`src/rtl/display_scan_if.sv`:
```
// display_scan_if: bundles the scan controller's datapath-side and pin-side
// signals.
//   en, value, load, blank_lz : produced by the BCD datapath (master)
//   pending                   : staged value not yet on the display
//   bcd, dec_en               : to the shared bcdtoseg decoder
//   anode                     : active-low digit drives
//   digit, frame              : current digit index, end-of-frame pulse
interface display_scan_if #(
  parameter int DIGITS = 4
);
  logic                  en;
  logic [4*DIGITS-1:0]   value;
  logic                  load;
  logic                  blank_lz;
  logic                  pending;
  logic [3:0]            bcd;
  logic                  dec_en;
  logic [DIGITS-1:0]     anode;
  logic [2:0]            digit;
  logic                  frame;

  modport master (
    output en, value, load, blank_lz,
    input  pending, bcd, dec_en, anode, digit, frame
  );

  modport slave (
    input  en, value, load, blank_lz,
    output pending, bcd, dec_en, anode, digit, frame
  );
endinterface

```
`src/rtl/display_scan.sv`:
```
// display_scan: multiplexed seven-segment scan controller sharing one
// bcdtoseg decoder across DIGITS common-anode digits.
//   clk  : system clock, rising edge
//   rst  : asynchronous active-high reset
//   bus  : display_scan_if slave port (load side and display side)
// The displayed value lives in a shadow register that only changes on a
// frame boundary, so a frame never mixes digits of two different values.
// Each digit visit is GUARD dark cycles followed by DIV lit cycles.
module display_scan #(
  parameter int DIGITS = 4,
  parameter int DIV    = 50000,
  parameter int GUARD  = 500
) (
  input logic           clk,
  input logic           rst,
  display_scan_if.slave bus
);
  localparam int CMAX = (DIV > GUARD) ? DIV : GUARD;
  localparam int CW   = $clog2(CMAX + 1);
  localparam int IW   = $clog2(DIGITS);
  localparam logic [IW-1:0] LAST = IW'(DIGITS - 1);

  typedef enum logic [1:0] {S_OFF, S_GUARD, S_SHOW} state_t;

  state_t              state, state_n;
  logic [IW-1:0]       idx, idx_n;
  logic [CW-1:0]       cnt, cnt_n;
  logic [4*DIGITS-1:0] staging, shadow, shadow_n;
  logic                pending_r;
  logic [3:0]          bcd_r;
  logic                dec_en_r;
  logic [DIGITS-1:0]   anode_r;
  logic [2:0]          digit_r;
  logic                frame_r;
  logic                boundary;
  logic [4*DIGITS-1:0] sel_shift;

  // Digit i>0 is blanked when it and every more significant digit are zero.
  function automatic logic blanked(input logic [IW-1:0] i,
                                   input logic [4*DIGITS-1:0] s,
                                   input logic bl);
    logic z;
    z = 1'b1;
    for (int unsigned k = 0; k < DIGITS; k++)
      if (k >= 32'(i) && s[4*k +: 4] != 4'd0) z = 1'b0;
    return bl && (i != '0) && z;
  endfunction

  assign boundary = (state == S_OFF) ||
                    (state == S_SHOW && idx == LAST && cnt == CW'(DIV - 1));

  always_comb begin
    state_n  = state;
    idx_n    = idx;
    cnt_n    = cnt;
    shadow_n = shadow;
    if (!bus.en) begin
      state_n = S_OFF;
      idx_n   = '0;
      cnt_n   = '0;
    end else begin
      case (state)
        S_OFF: begin
          state_n = S_GUARD;
          idx_n   = '0;
          cnt_n   = '0;
        end
        S_GUARD: begin
          if (cnt == CW'(GUARD - 1)) begin
            state_n = S_SHOW;
            cnt_n   = '0;
          end else begin
            cnt_n = cnt + 1'b1;
          end
        end
        S_SHOW: begin
          if (cnt == CW'(DIV - 1)) begin
            state_n = S_GUARD;
            cnt_n   = '0;
            idx_n   = (idx == LAST) ? '0 : idx + 1'b1;
          end else begin
            cnt_n = cnt + 1'b1;
          end
        end
        default: begin
          state_n = S_OFF;
          idx_n   = '0;
          cnt_n   = '0;
        end
      endcase
    end
    // A load landing on the boundary bypasses staging straight to shadow.
    if (boundary) begin
      if (bus.load)       shadow_n = bus.value;
      else if (pending_r) shadow_n = staging;
    end
    sel_shift = shadow_n >> {idx_n, 2'b00};
  end

  // Outputs are computed from the next state so they are registered yet
  // describe the cycle being entered.
  always_ff @(posedge clk or posedge rst) begin
    if (rst) begin
      state     <= S_OFF;
      idx       <= '0;
      cnt       <= '0;
      staging   <= '0;
      shadow    <= '0;
      pending_r <= 1'b0;
      bcd_r     <= '0;
      dec_en_r  <= 1'b0;
      anode_r   <= '1;
      digit_r   <= '0;
      frame_r   <= 1'b0;
    end else begin
      state  <= state_n;
      idx    <= idx_n;
      cnt    <= cnt_n;
      shadow <= shadow_n;
      if (bus.load) staging <= bus.value;
      if (boundary)      pending_r <= 1'b0;
      else if (bus.load) pending_r <= 1'b1;
      digit_r  <= 3'(idx_n);
      frame_r  <= (state_n == S_SHOW) && (idx_n == LAST) && (cnt_n == CW'(DIV - 1));
      anode_r  <= '1;
      dec_en_r <= 1'b0;
      bcd_r    <= (state_n == S_OFF) ? 4'd0 : sel_shift[3:0];
      if (state_n == S_SHOW) begin
        anode_r  <= ~(DIGITS'(1) << idx_n);
        dec_en_r <= !blanked(idx_n, shadow_n, bus.blank_lz);
      end
    end
  end

  assign bus.pending = pending_r;
  assign bus.bcd     = bcd_r;
  assign bus.dec_en  = dec_en_r;
  assign bus.anode   = anode_r;
  assign bus.digit   = digit_r;
  assign bus.frame   = frame_r;
endmodule

```
`src/flat_wrapper.sv`:
```
// flat-port wrapper written by rule: the top's interface ports become plain ports
module display_scan_flat 
#(
  parameter int DIGITS = 4,
  parameter int DIV    = 50000,
  parameter int GUARD  = 500
)
  (clk, rst, bus_en, bus_value, bus_load, bus_blank_lz, bus_pending, bus_bcd, bus_dec_en, bus_anode, bus_digit, bus_frame);
  display_scan_if #(.DIGITS(DIGITS)) bus_i ();
  input logic clk;
  input logic rst;
  input wire logic [$bits(bus_i.en)-1:0] bus_en;
  input wire logic [$bits(bus_i.value)-1:0] bus_value;
  input wire logic [$bits(bus_i.load)-1:0] bus_load;
  input wire logic [$bits(bus_i.blank_lz)-1:0] bus_blank_lz;
  output wire logic [$bits(bus_i.pending)-1:0] bus_pending;
  output wire logic [$bits(bus_i.bcd)-1:0] bus_bcd;
  output wire logic [$bits(bus_i.dec_en)-1:0] bus_dec_en;
  output wire logic [$bits(bus_i.anode)-1:0] bus_anode;
  output wire logic [$bits(bus_i.digit)-1:0] bus_digit;
  output wire logic [$bits(bus_i.frame)-1:0] bus_frame;
  assign bus_i.en = bus_en;
  assign bus_i.value = bus_value;
  assign bus_i.load = bus_load;
  assign bus_i.blank_lz = bus_blank_lz;
  assign bus_pending = bus_i.pending;
  assign bus_bcd = bus_i.bcd;
  assign bus_dec_en = bus_i.dec_en;
  assign bus_anode = bus_i.anode;
  assign bus_digit = bus_i.digit;
  assign bus_frame = bus_i.frame;
  display_scan #(.DIGITS(DIGITS), .DIV(DIV), .GUARD(GUARD)) u_core (.clk(clk), .rst(rst), .bus(bus_i));
endmodule
```
`config.mk`:
```
export PLATFORM = ihp-sg13g2
export DESIGN_NAME = display_scan_flat
export DESIGN_NICKNAME = d
export VERILOG_FILES = /design/src/rtl/display_scan_if.sv /design/src/rtl/display_scan.sv /design/src/flat_wrapper.sv
export SDC_FILE = /design/constraint.sdc
export NUM_CORES = 1
export LEC_CHECK = 0
export BUFFER_PORTS_ARGS = -buffer_cell sg13g2_buf_2
export CAP_MARGIN = 40
export CORE_ASPECT_RATIO = 1.1
export CORE_MARGIN = 17
export CORE_UTILIZATION = 54
export CTS_CLUSTER_DIAMETER = 40
export DETAILED_ROUTE_END_ITERATION = 16
export GPL_ROUTABILITY_DRIVEN = 0
export PLACE_DENSITY_LB_ADDON = 0.1
export SETUP_SLACK_MARGIN = 0.05
export SYNTH_ARGS = -nofsm -noshare
export SYNTH_HDL_FRONTEND = slang
export SYNTH_SLANG_ARGS = --single-unit
```
`constraint.sdc`:
```
create_clock -name clk -period 1.65 [get_ports clk]
set_clock_uncertainty 0.1 [all_clocks]
set_input_delay 0.2475 -clock clk [delete_from_list [all_inputs] [get_ports clk]]
set_output_delay 0.2475 -clock clk [all_outputs]
set_load 0.01 [all_outputs]
```
==> results.cfg, run 1 <==
[die]
die_height_um = 152
ios = 35
num_rows = 30
die_area_um2 = 21400
die_width_um = 141
core_um2 = 12100
initial_core_util_pct = 56.4
tap_cells = 0

[yosys]
syn-num-nets = 458
synth_cell_type_count = 34
netlist_instances = 437
synth-simple-area-share_pct = 23.4
yosysTopAreaCell = dfrbpq_1
synthMuxAreaShare_pct = 6.92
syn_area_um2 = 6810
synth_comb_area_leader = simple AND/OR/NAND/NOR gates
ys.flop_type = dfrbpq_1
synthTopCellsByArea = dfrbpq_1 45%, mux2_1 6.9%, a21oi_1 4.0%
synth_common_cells = 63 x dfrbpq_1, 39 x inv_1, 35 x nor2_1
ys_seq_area_share_pct = 45.3
syn_avg_cell_area_um2 = 15.6
ys_warn_count = 1
synth-xor-area-share_pct = 4.05
yosysTopAreaCellShare_pct = 45.3
synth_most_common_cell = dfrbpq_1
synth_compound_gate_area_share_pct = 12.7
synth-seq-cells = 63

[global_route]
grt.total_usage_pct = 8.95
grt_first_pass_wirelength_um = 21800
antenna_found_initial = 0
grt_pass1_vias = 3423
grt_max_degree = 17
grt-ovfl-total = 0

[pwr]
irDropWorstVdd_uv = 6190
p_per_area_nw_per_um2 = 465
leakagePower_nw = 290
p_total_mw = 3.81

[timing]
setup_viol = 1
worst_slack_ps = -2.15
hold_violations = 0
layout_min_cycle_time_ps = 1650
hold-worst-slack_ps = 34.9
rsz0062_at_grt = true
drv_fanout = 1
relSlewSlack_pct = 88.7
maxSlewViolCount = 0
max_freq_mhz = 605
worst_slew_pin_slew_ps = 284
min_period_over_period_pct = 100

[clock_tree]
cts_root_buffer = buf_4
cts_tree = built
clk_path_buf_depth = 2
numCtsBuffers = 17
ctsHtreeMaxLevel = 4
clk_pin_slew_ps = 30
clock_sinks = 63
clk_latency_ps = 330

[detailed_routing]
firstDrtPassIters = 4
wl_per_cell_um = 24.8
vias = 3480
drc = 0
ant_nets = 0
drt-initial-drc-count = 251
drt-total-wl_um = 13700
vias_per_cell = 6.30

[run_status]
status = complete, but fails checks
violations = max-fanout violations, negative setup slack

[place]
dpl.hpwl_um = 10500
numPortBuffers = 33
place_ws_ps = -45.8
post_dp_cell_area_um2 = 7370

[critical_path]
endpoint_kind = register
slowest_delay_ps = 250
startpoint_type = register
crit_chain = and4_1, and4_2, nand3_1, xnor2_1, buf_1, a221oi_1, nor3_2, nor3_2
slowest_stage = and4_2
crit_required_ps = 1750
crit_fanout = 5
critical_path_class = reg -> reg
arrival_ps = 1750
cp_common_cell = nor3_2

[min_path]
hold_path_class = in -> reg

[final_layout]
fin_nets = 574
nFillCells = 611
syn_to_final_growth_pct = 20.3
num_antenna_cells = 0
final_area_um2 = 8200
layout-drive-gt1-share_pct = 17.8

[run]
drv_cap = 0
flip-flops by register name, indices dropped and copies added (netlist names):
name / cells
u_core.state: 2
u_core.bus.anode: 4
u_core.bus.pending: 1
u_core.staging: 16
u_core.bus.frame: 1
u_core.bus.digit: 2
u_core.bus.bcd: 4
u_core.cnt: 16
u_core.bus.dec_en: 1
u_core.shadow: 16
final timing paths:
check                                      to              start  cells after the start  slack [ps]
setup / recovery            u_core.bus.bcd[2]      u_core.cnt[0]                      8          -2
hold / removal             u_core.staging[11]      bus_value[11]                      2          30
setup reg to reg            u_core.bus.bcd[2]      u_core.cnt[0]                      8          -2
hold reg to reg             u_core.staging[7]  u_core.staging[7]                      2         210
max in group asynchronous       u_core.cnt[9]                rst                      4         930
min in group asynchronous     u_core.state[1]                rst                      2          40
cell usage in the layout (no fill, tap or decap), drive strengths merged, types with 2 or more instances in the layout:
master and instances:
a21o 14, a21oi 30, a221oi 13, a22oi 6, and2 13, and3 3, and4 6, buf 136
dfrbpq 63, dlygate4sd3 9, inv 41, mux2 26, nand2 35, nand2b 15, nand3 12, nand3b 2
nand4 7, nor2 36, nor2b 9, nor3 27, nor4 6, o21ai 18, or2 3, or4 2
xnor2 12, xor2 7
routing by layer:
| layer | vias up | global-route usage (%) | routed length, µm |
|---|---|---|---|
| Metal3 | 118 | 12.3 | 5230 |
| Metal4 | 0 | 0 | 725 |
| Metal1 | 1774 | - | - |
| Metal5 | - | 0 | 0 |
| Metal2 | 1588 | 24.7 | 7720 |
where the power goes:
| group | internal, mW | switching (mW) |
|---|---|---|
| Sequential | 2.19 | 0.0408 |
| Combinational | 0.206 | 0.223 |
| Clock | 0.731 | 0.419 |
| Total | 3.13 | 0.683 |
area by class of cell:
type / instances / area (µm²) / area share [%]
repair buffers: 128 / 1140 / 13.9
flip-flops and latches: 63 / 3090 / 37.7
multi-input cells: 302 / 3340 / 40.7
tie cells: 1 / 7.26 / 0.0885
clock inverters: 1 / 5.44 / 0.0664
clock buffers: 17 / 392 / 4.78
inverters: 40 / 227 / 2.77
cells by family after synthesis:
kind of cell | after synthesis
buffers and inverters | 71
AND/OR/NAND/NOR | 176
multiplexers | 26
XOR/XNOR | 19
other | 1
AO/OA/AOI/OAI | 81
flip-flops | 63
worst max-delay path, delay by kind of cell (launching register included):
kind	cells	cell delay (ps)
flip-flops	1	200
buffers and inverters	1	100
AND/OR/NAND/NOR	5	760
XOR/XNOR	1	160
AO/OA/AOI/OAI	1	190
what timing repair did:
item	in CTS	in global routing
hold endpoints to repair	2	7
hold buffers	2	7
setup buffers	8	6
endpoints found under the setup margin	6	9
gates resized for setup	11	26
pin swaps	9	21
stage by stage:
step                TNS, ps  utilization, %  instances
floorplan                 0               -        437
global placement      -1.14            61.0        511
detailed placement     -118            61.0        511
CTS                       0            65.5        539
global route           -417            67.8        552
finish                -2.15            67.8        552
No activity file was read; power rests on OpenSTA's default activity.
==> inputs of run 2 (changes only) <==
- ABC_AREA: not set -> 1
- CORE_UTILIZATION: 54 -> 56
- clock period: 1.65 -> 1.6 ns (I/O delays scaled with it)
==> run 2 against run 1 <==
The flow still finishes with violations (max-fanout violations, negative setup slack); register-to-register slack is essentially flat; synthesized cell count shrank 7.1%; area after synthesis shrank 12%; die area shrank 12%; largest cell class is now sequential cells; largest power group unchanged; highest routed layer is now Metal5.
==> results.cfg, run 2 <==
[timing]
hold_violations = 0
maxSlewViolCount = 0
drv_fanout = 1
min_period_over_period_pct = 100
rsz0062_at_grt = true
worst_slack_ps = -1.71
max_freq_mhz = 624
hold-worst-slack_ps = 30.8
layout_min_cycle_time_ps = 1600
relSlewSlack_pct = 90.8
setup_viol = 1
worst_slew_pin_slew_ps = 231

[place]
numPortBuffers = 33
post_dp_cell_area_um2 = 6630
dpl.hpwl_um = 8110

[final_layout]
final_common_cell = buf_1
layout-drive-gt1-share_pct = 26.4
reg.largest.list = u_core.cnt (16), u_core.shadow (16), u_core.staging (16)
fin_nets = 574
syn_to_final_growth_pct = 29.7
final_cell_mix = 74 x buf_1, 56 x dfrbpq_1, 55 x inv_1
final_area_um2 = 7750
num_antenna_cells = 0
seqCellArea_um2 = 3100
nFillCells = 487
multi_input_area_um2 = 2530

[detailed_routing]
top_layer_used = Metal5
ant_nets = 0
firstDrtPassIters = 4
vias = 3052
wl_metal3_um = 4020
drc = 0
drt-initial-drc-count = 149
vias_per_cell = 5.53
wl_metal2_um = 6290
wl_metal4_um = 634
wl_per_cell_um = 19.8
drt-total-wl_um = 10900

[global_route]
grt_first_pass_wirelength_um = 17400
grt-ovfl-total = 0
grt_max_degree = 17
grt_pass1_vias = 2966
grt.total_usage_pct = 8.35
antenna_found_initial = 0

[critical_path]
r2r_cells = 16
crit_required_ps = 1710
path_delay_family = simple AND/OR/NAND/NOR gates
crit_fanout = 8
crit_chain = nand2_2, nor2_2, nand2_2, nor3_2, nand4_1, buf_2, nand2_2, buf_8, nand2_1, nand2_2, nor2_2, nand2_2, nand2_1, nand2_2, nor2_2, nor2b_2
cp_num_cells = 16
cp_common_cell = nand2_2
critical_path_class = reg -> reg
slowest_stage = dfrbpq_2
endpoint_kind = register
cp_num_buf_inv = 2
startpoint_type = register
slowest_delay_ps = 190
arrival_ps = 1710

[clock_tree]
numCtsBuffers = 17
cts_tree = built
clock_sinks = 63
clk_path_buf_depth = 2
cts_root_buffer = buf_4
clk_pin_slew_ps = 30
clk_latency_ps = 330
ctsHtreeMaxLevel = 4

[run_status]
violations = max-fanout violations, negative setup slack
status = complete, but fails checks

[die]
initial_core_util_pct = 57.6
num_rows = 28
die_width_um = 132
die_area_um2 = 18900
ios = 35
die_height_um = 142
tap_cells = 0
core_um2 = 10400

[min_path]
hold_depth = 3
hold_path_class = in -> reg

[yosys]
netlist_instances = 406
syn_area_um2 = 5970
syn-num-nets = 427
yosysTopAreaCell = dfrbpq_1
syn_avg_cell_area_um2 = 14.7
yosysTopAreaCellShare_pct = 51.7
synthTopCellsByArea = dfrbpq_1 52%, nand2_1 8.4%, inv_1 5.5%
synth_common_cells = 69 x nand2_1, 63 x dfrbpq_1, 60 x inv_1
ys_warn_count = 1
synth-seq-cells = 63
synth_most_common_cell = nand2_1
ys.flop_type = dfrbpq_1
ys_seq_area_share_pct = 51.7
synth_cell_type_count = 28

[pwr]
leakagePower_nw = 214
irDropWorstVdd_uv = 6210
p_per_area_nw_per_um2 = 481

[run]
drv_cap = 0
[run 2: cell count changes in the layout (fill, tap and decap cells not counted), sizes merged, moves of 12 or more]
cell,change
a21o,-14
a221oi,-13
inv,+21
mux2,-26
nand2,+46
nand3,+17
nor3,-18
o21ai,+12
[run 2: path summary, 6_finish.rpt]
path,slack [ps],startpoint,endpoint
setup / recovery,-2,u_core.cnt[0],u_core.bus.dec_en
hold / removal,30,bus_en,u_core.state[0]
setup reg to reg,-2,u_core.cnt[0],u_core.bus.dec_en
hold reg to reg,190,u_core.staging[3],u_core.staging[3]
max in group asynchronous,930,rst,u_core.staging[7]
min in group asynchronous,90,rst,u_core.bus.anode[2]
[run 2: through the flow]
stage / util (%) / setup TNS (ps) / power (mW) / worst slack [ps] / cells
finish: 74.7 / -1.71 / 3.73 / -1.71 / 552
global route: 74.7 / -682 / 3.87 / -126 / 552
CTS: 72.0 / 0 / 3.75 / 32.2 / 534
detailed placement: 64.0 / -373 / 2.54 / -117 / 485
global placement: 64.0 / -70.0 / 2.53 / -54.0 / 485
floorplan: - / 0 / 2.44 / 81.0 / 406
[run 2: report_power, final]
group / internal (mW) / switching (mW)
combinational: 0.137 / 0.173
sequential: 2.23 / 0.0244
clock: 0.753 / 0.410
total: 3.12 / 0.608
[run 2: cell families after synthesis]
logic type,Yosys count,synth area share (%)
simple gates,188,26.7
other cells,1,0.122
flops,63,51.7
xor+xnor,9,2.19
buf+inv,76,8.11
compound gates,69,11.2
[run 2: worst register-to-register path, stage by stage, from the launching register on]
cell and delay (ps):
dfrbpq_2 190, nand2_2 70, nor2_2 70, nand2_2 80, nor3_2 160, nand4_1 130, buf_2 120, nand2_2 100
buf_8 120, nand2_1 60, nand2_2 50, nor2_2 40, nand2_2 40, nand2_1 60, nand2_2 40, nor2_2 30
nor2b_2 40
[run 2: layout make-up]
class	count	share of cell area, %
clock inverter	1	0.0703
sequential	63	40.0
clock buffer	17	5.06
tie	1	0.0937
inverter	61	4.45
multi-input combinational	266	32.6
timing repair buffer	143	17.7
[run 2: routing by layer]
metal	up-vias	global-route usage, %
Metal1	1643	-
Metal5	-	0
Metal4	2	0.153
Metal3	89	11.5
Metal2	1318	23.5
[run 2: what timing repair did]
item                                    CTS  global route
endpoints found under the setup margin    9            13
gates resized for setup                  24            33
hold buffers                             14             2
setup buffers                            17            16
hold endpoints to repair                 14             2
pin swaps                                14            25
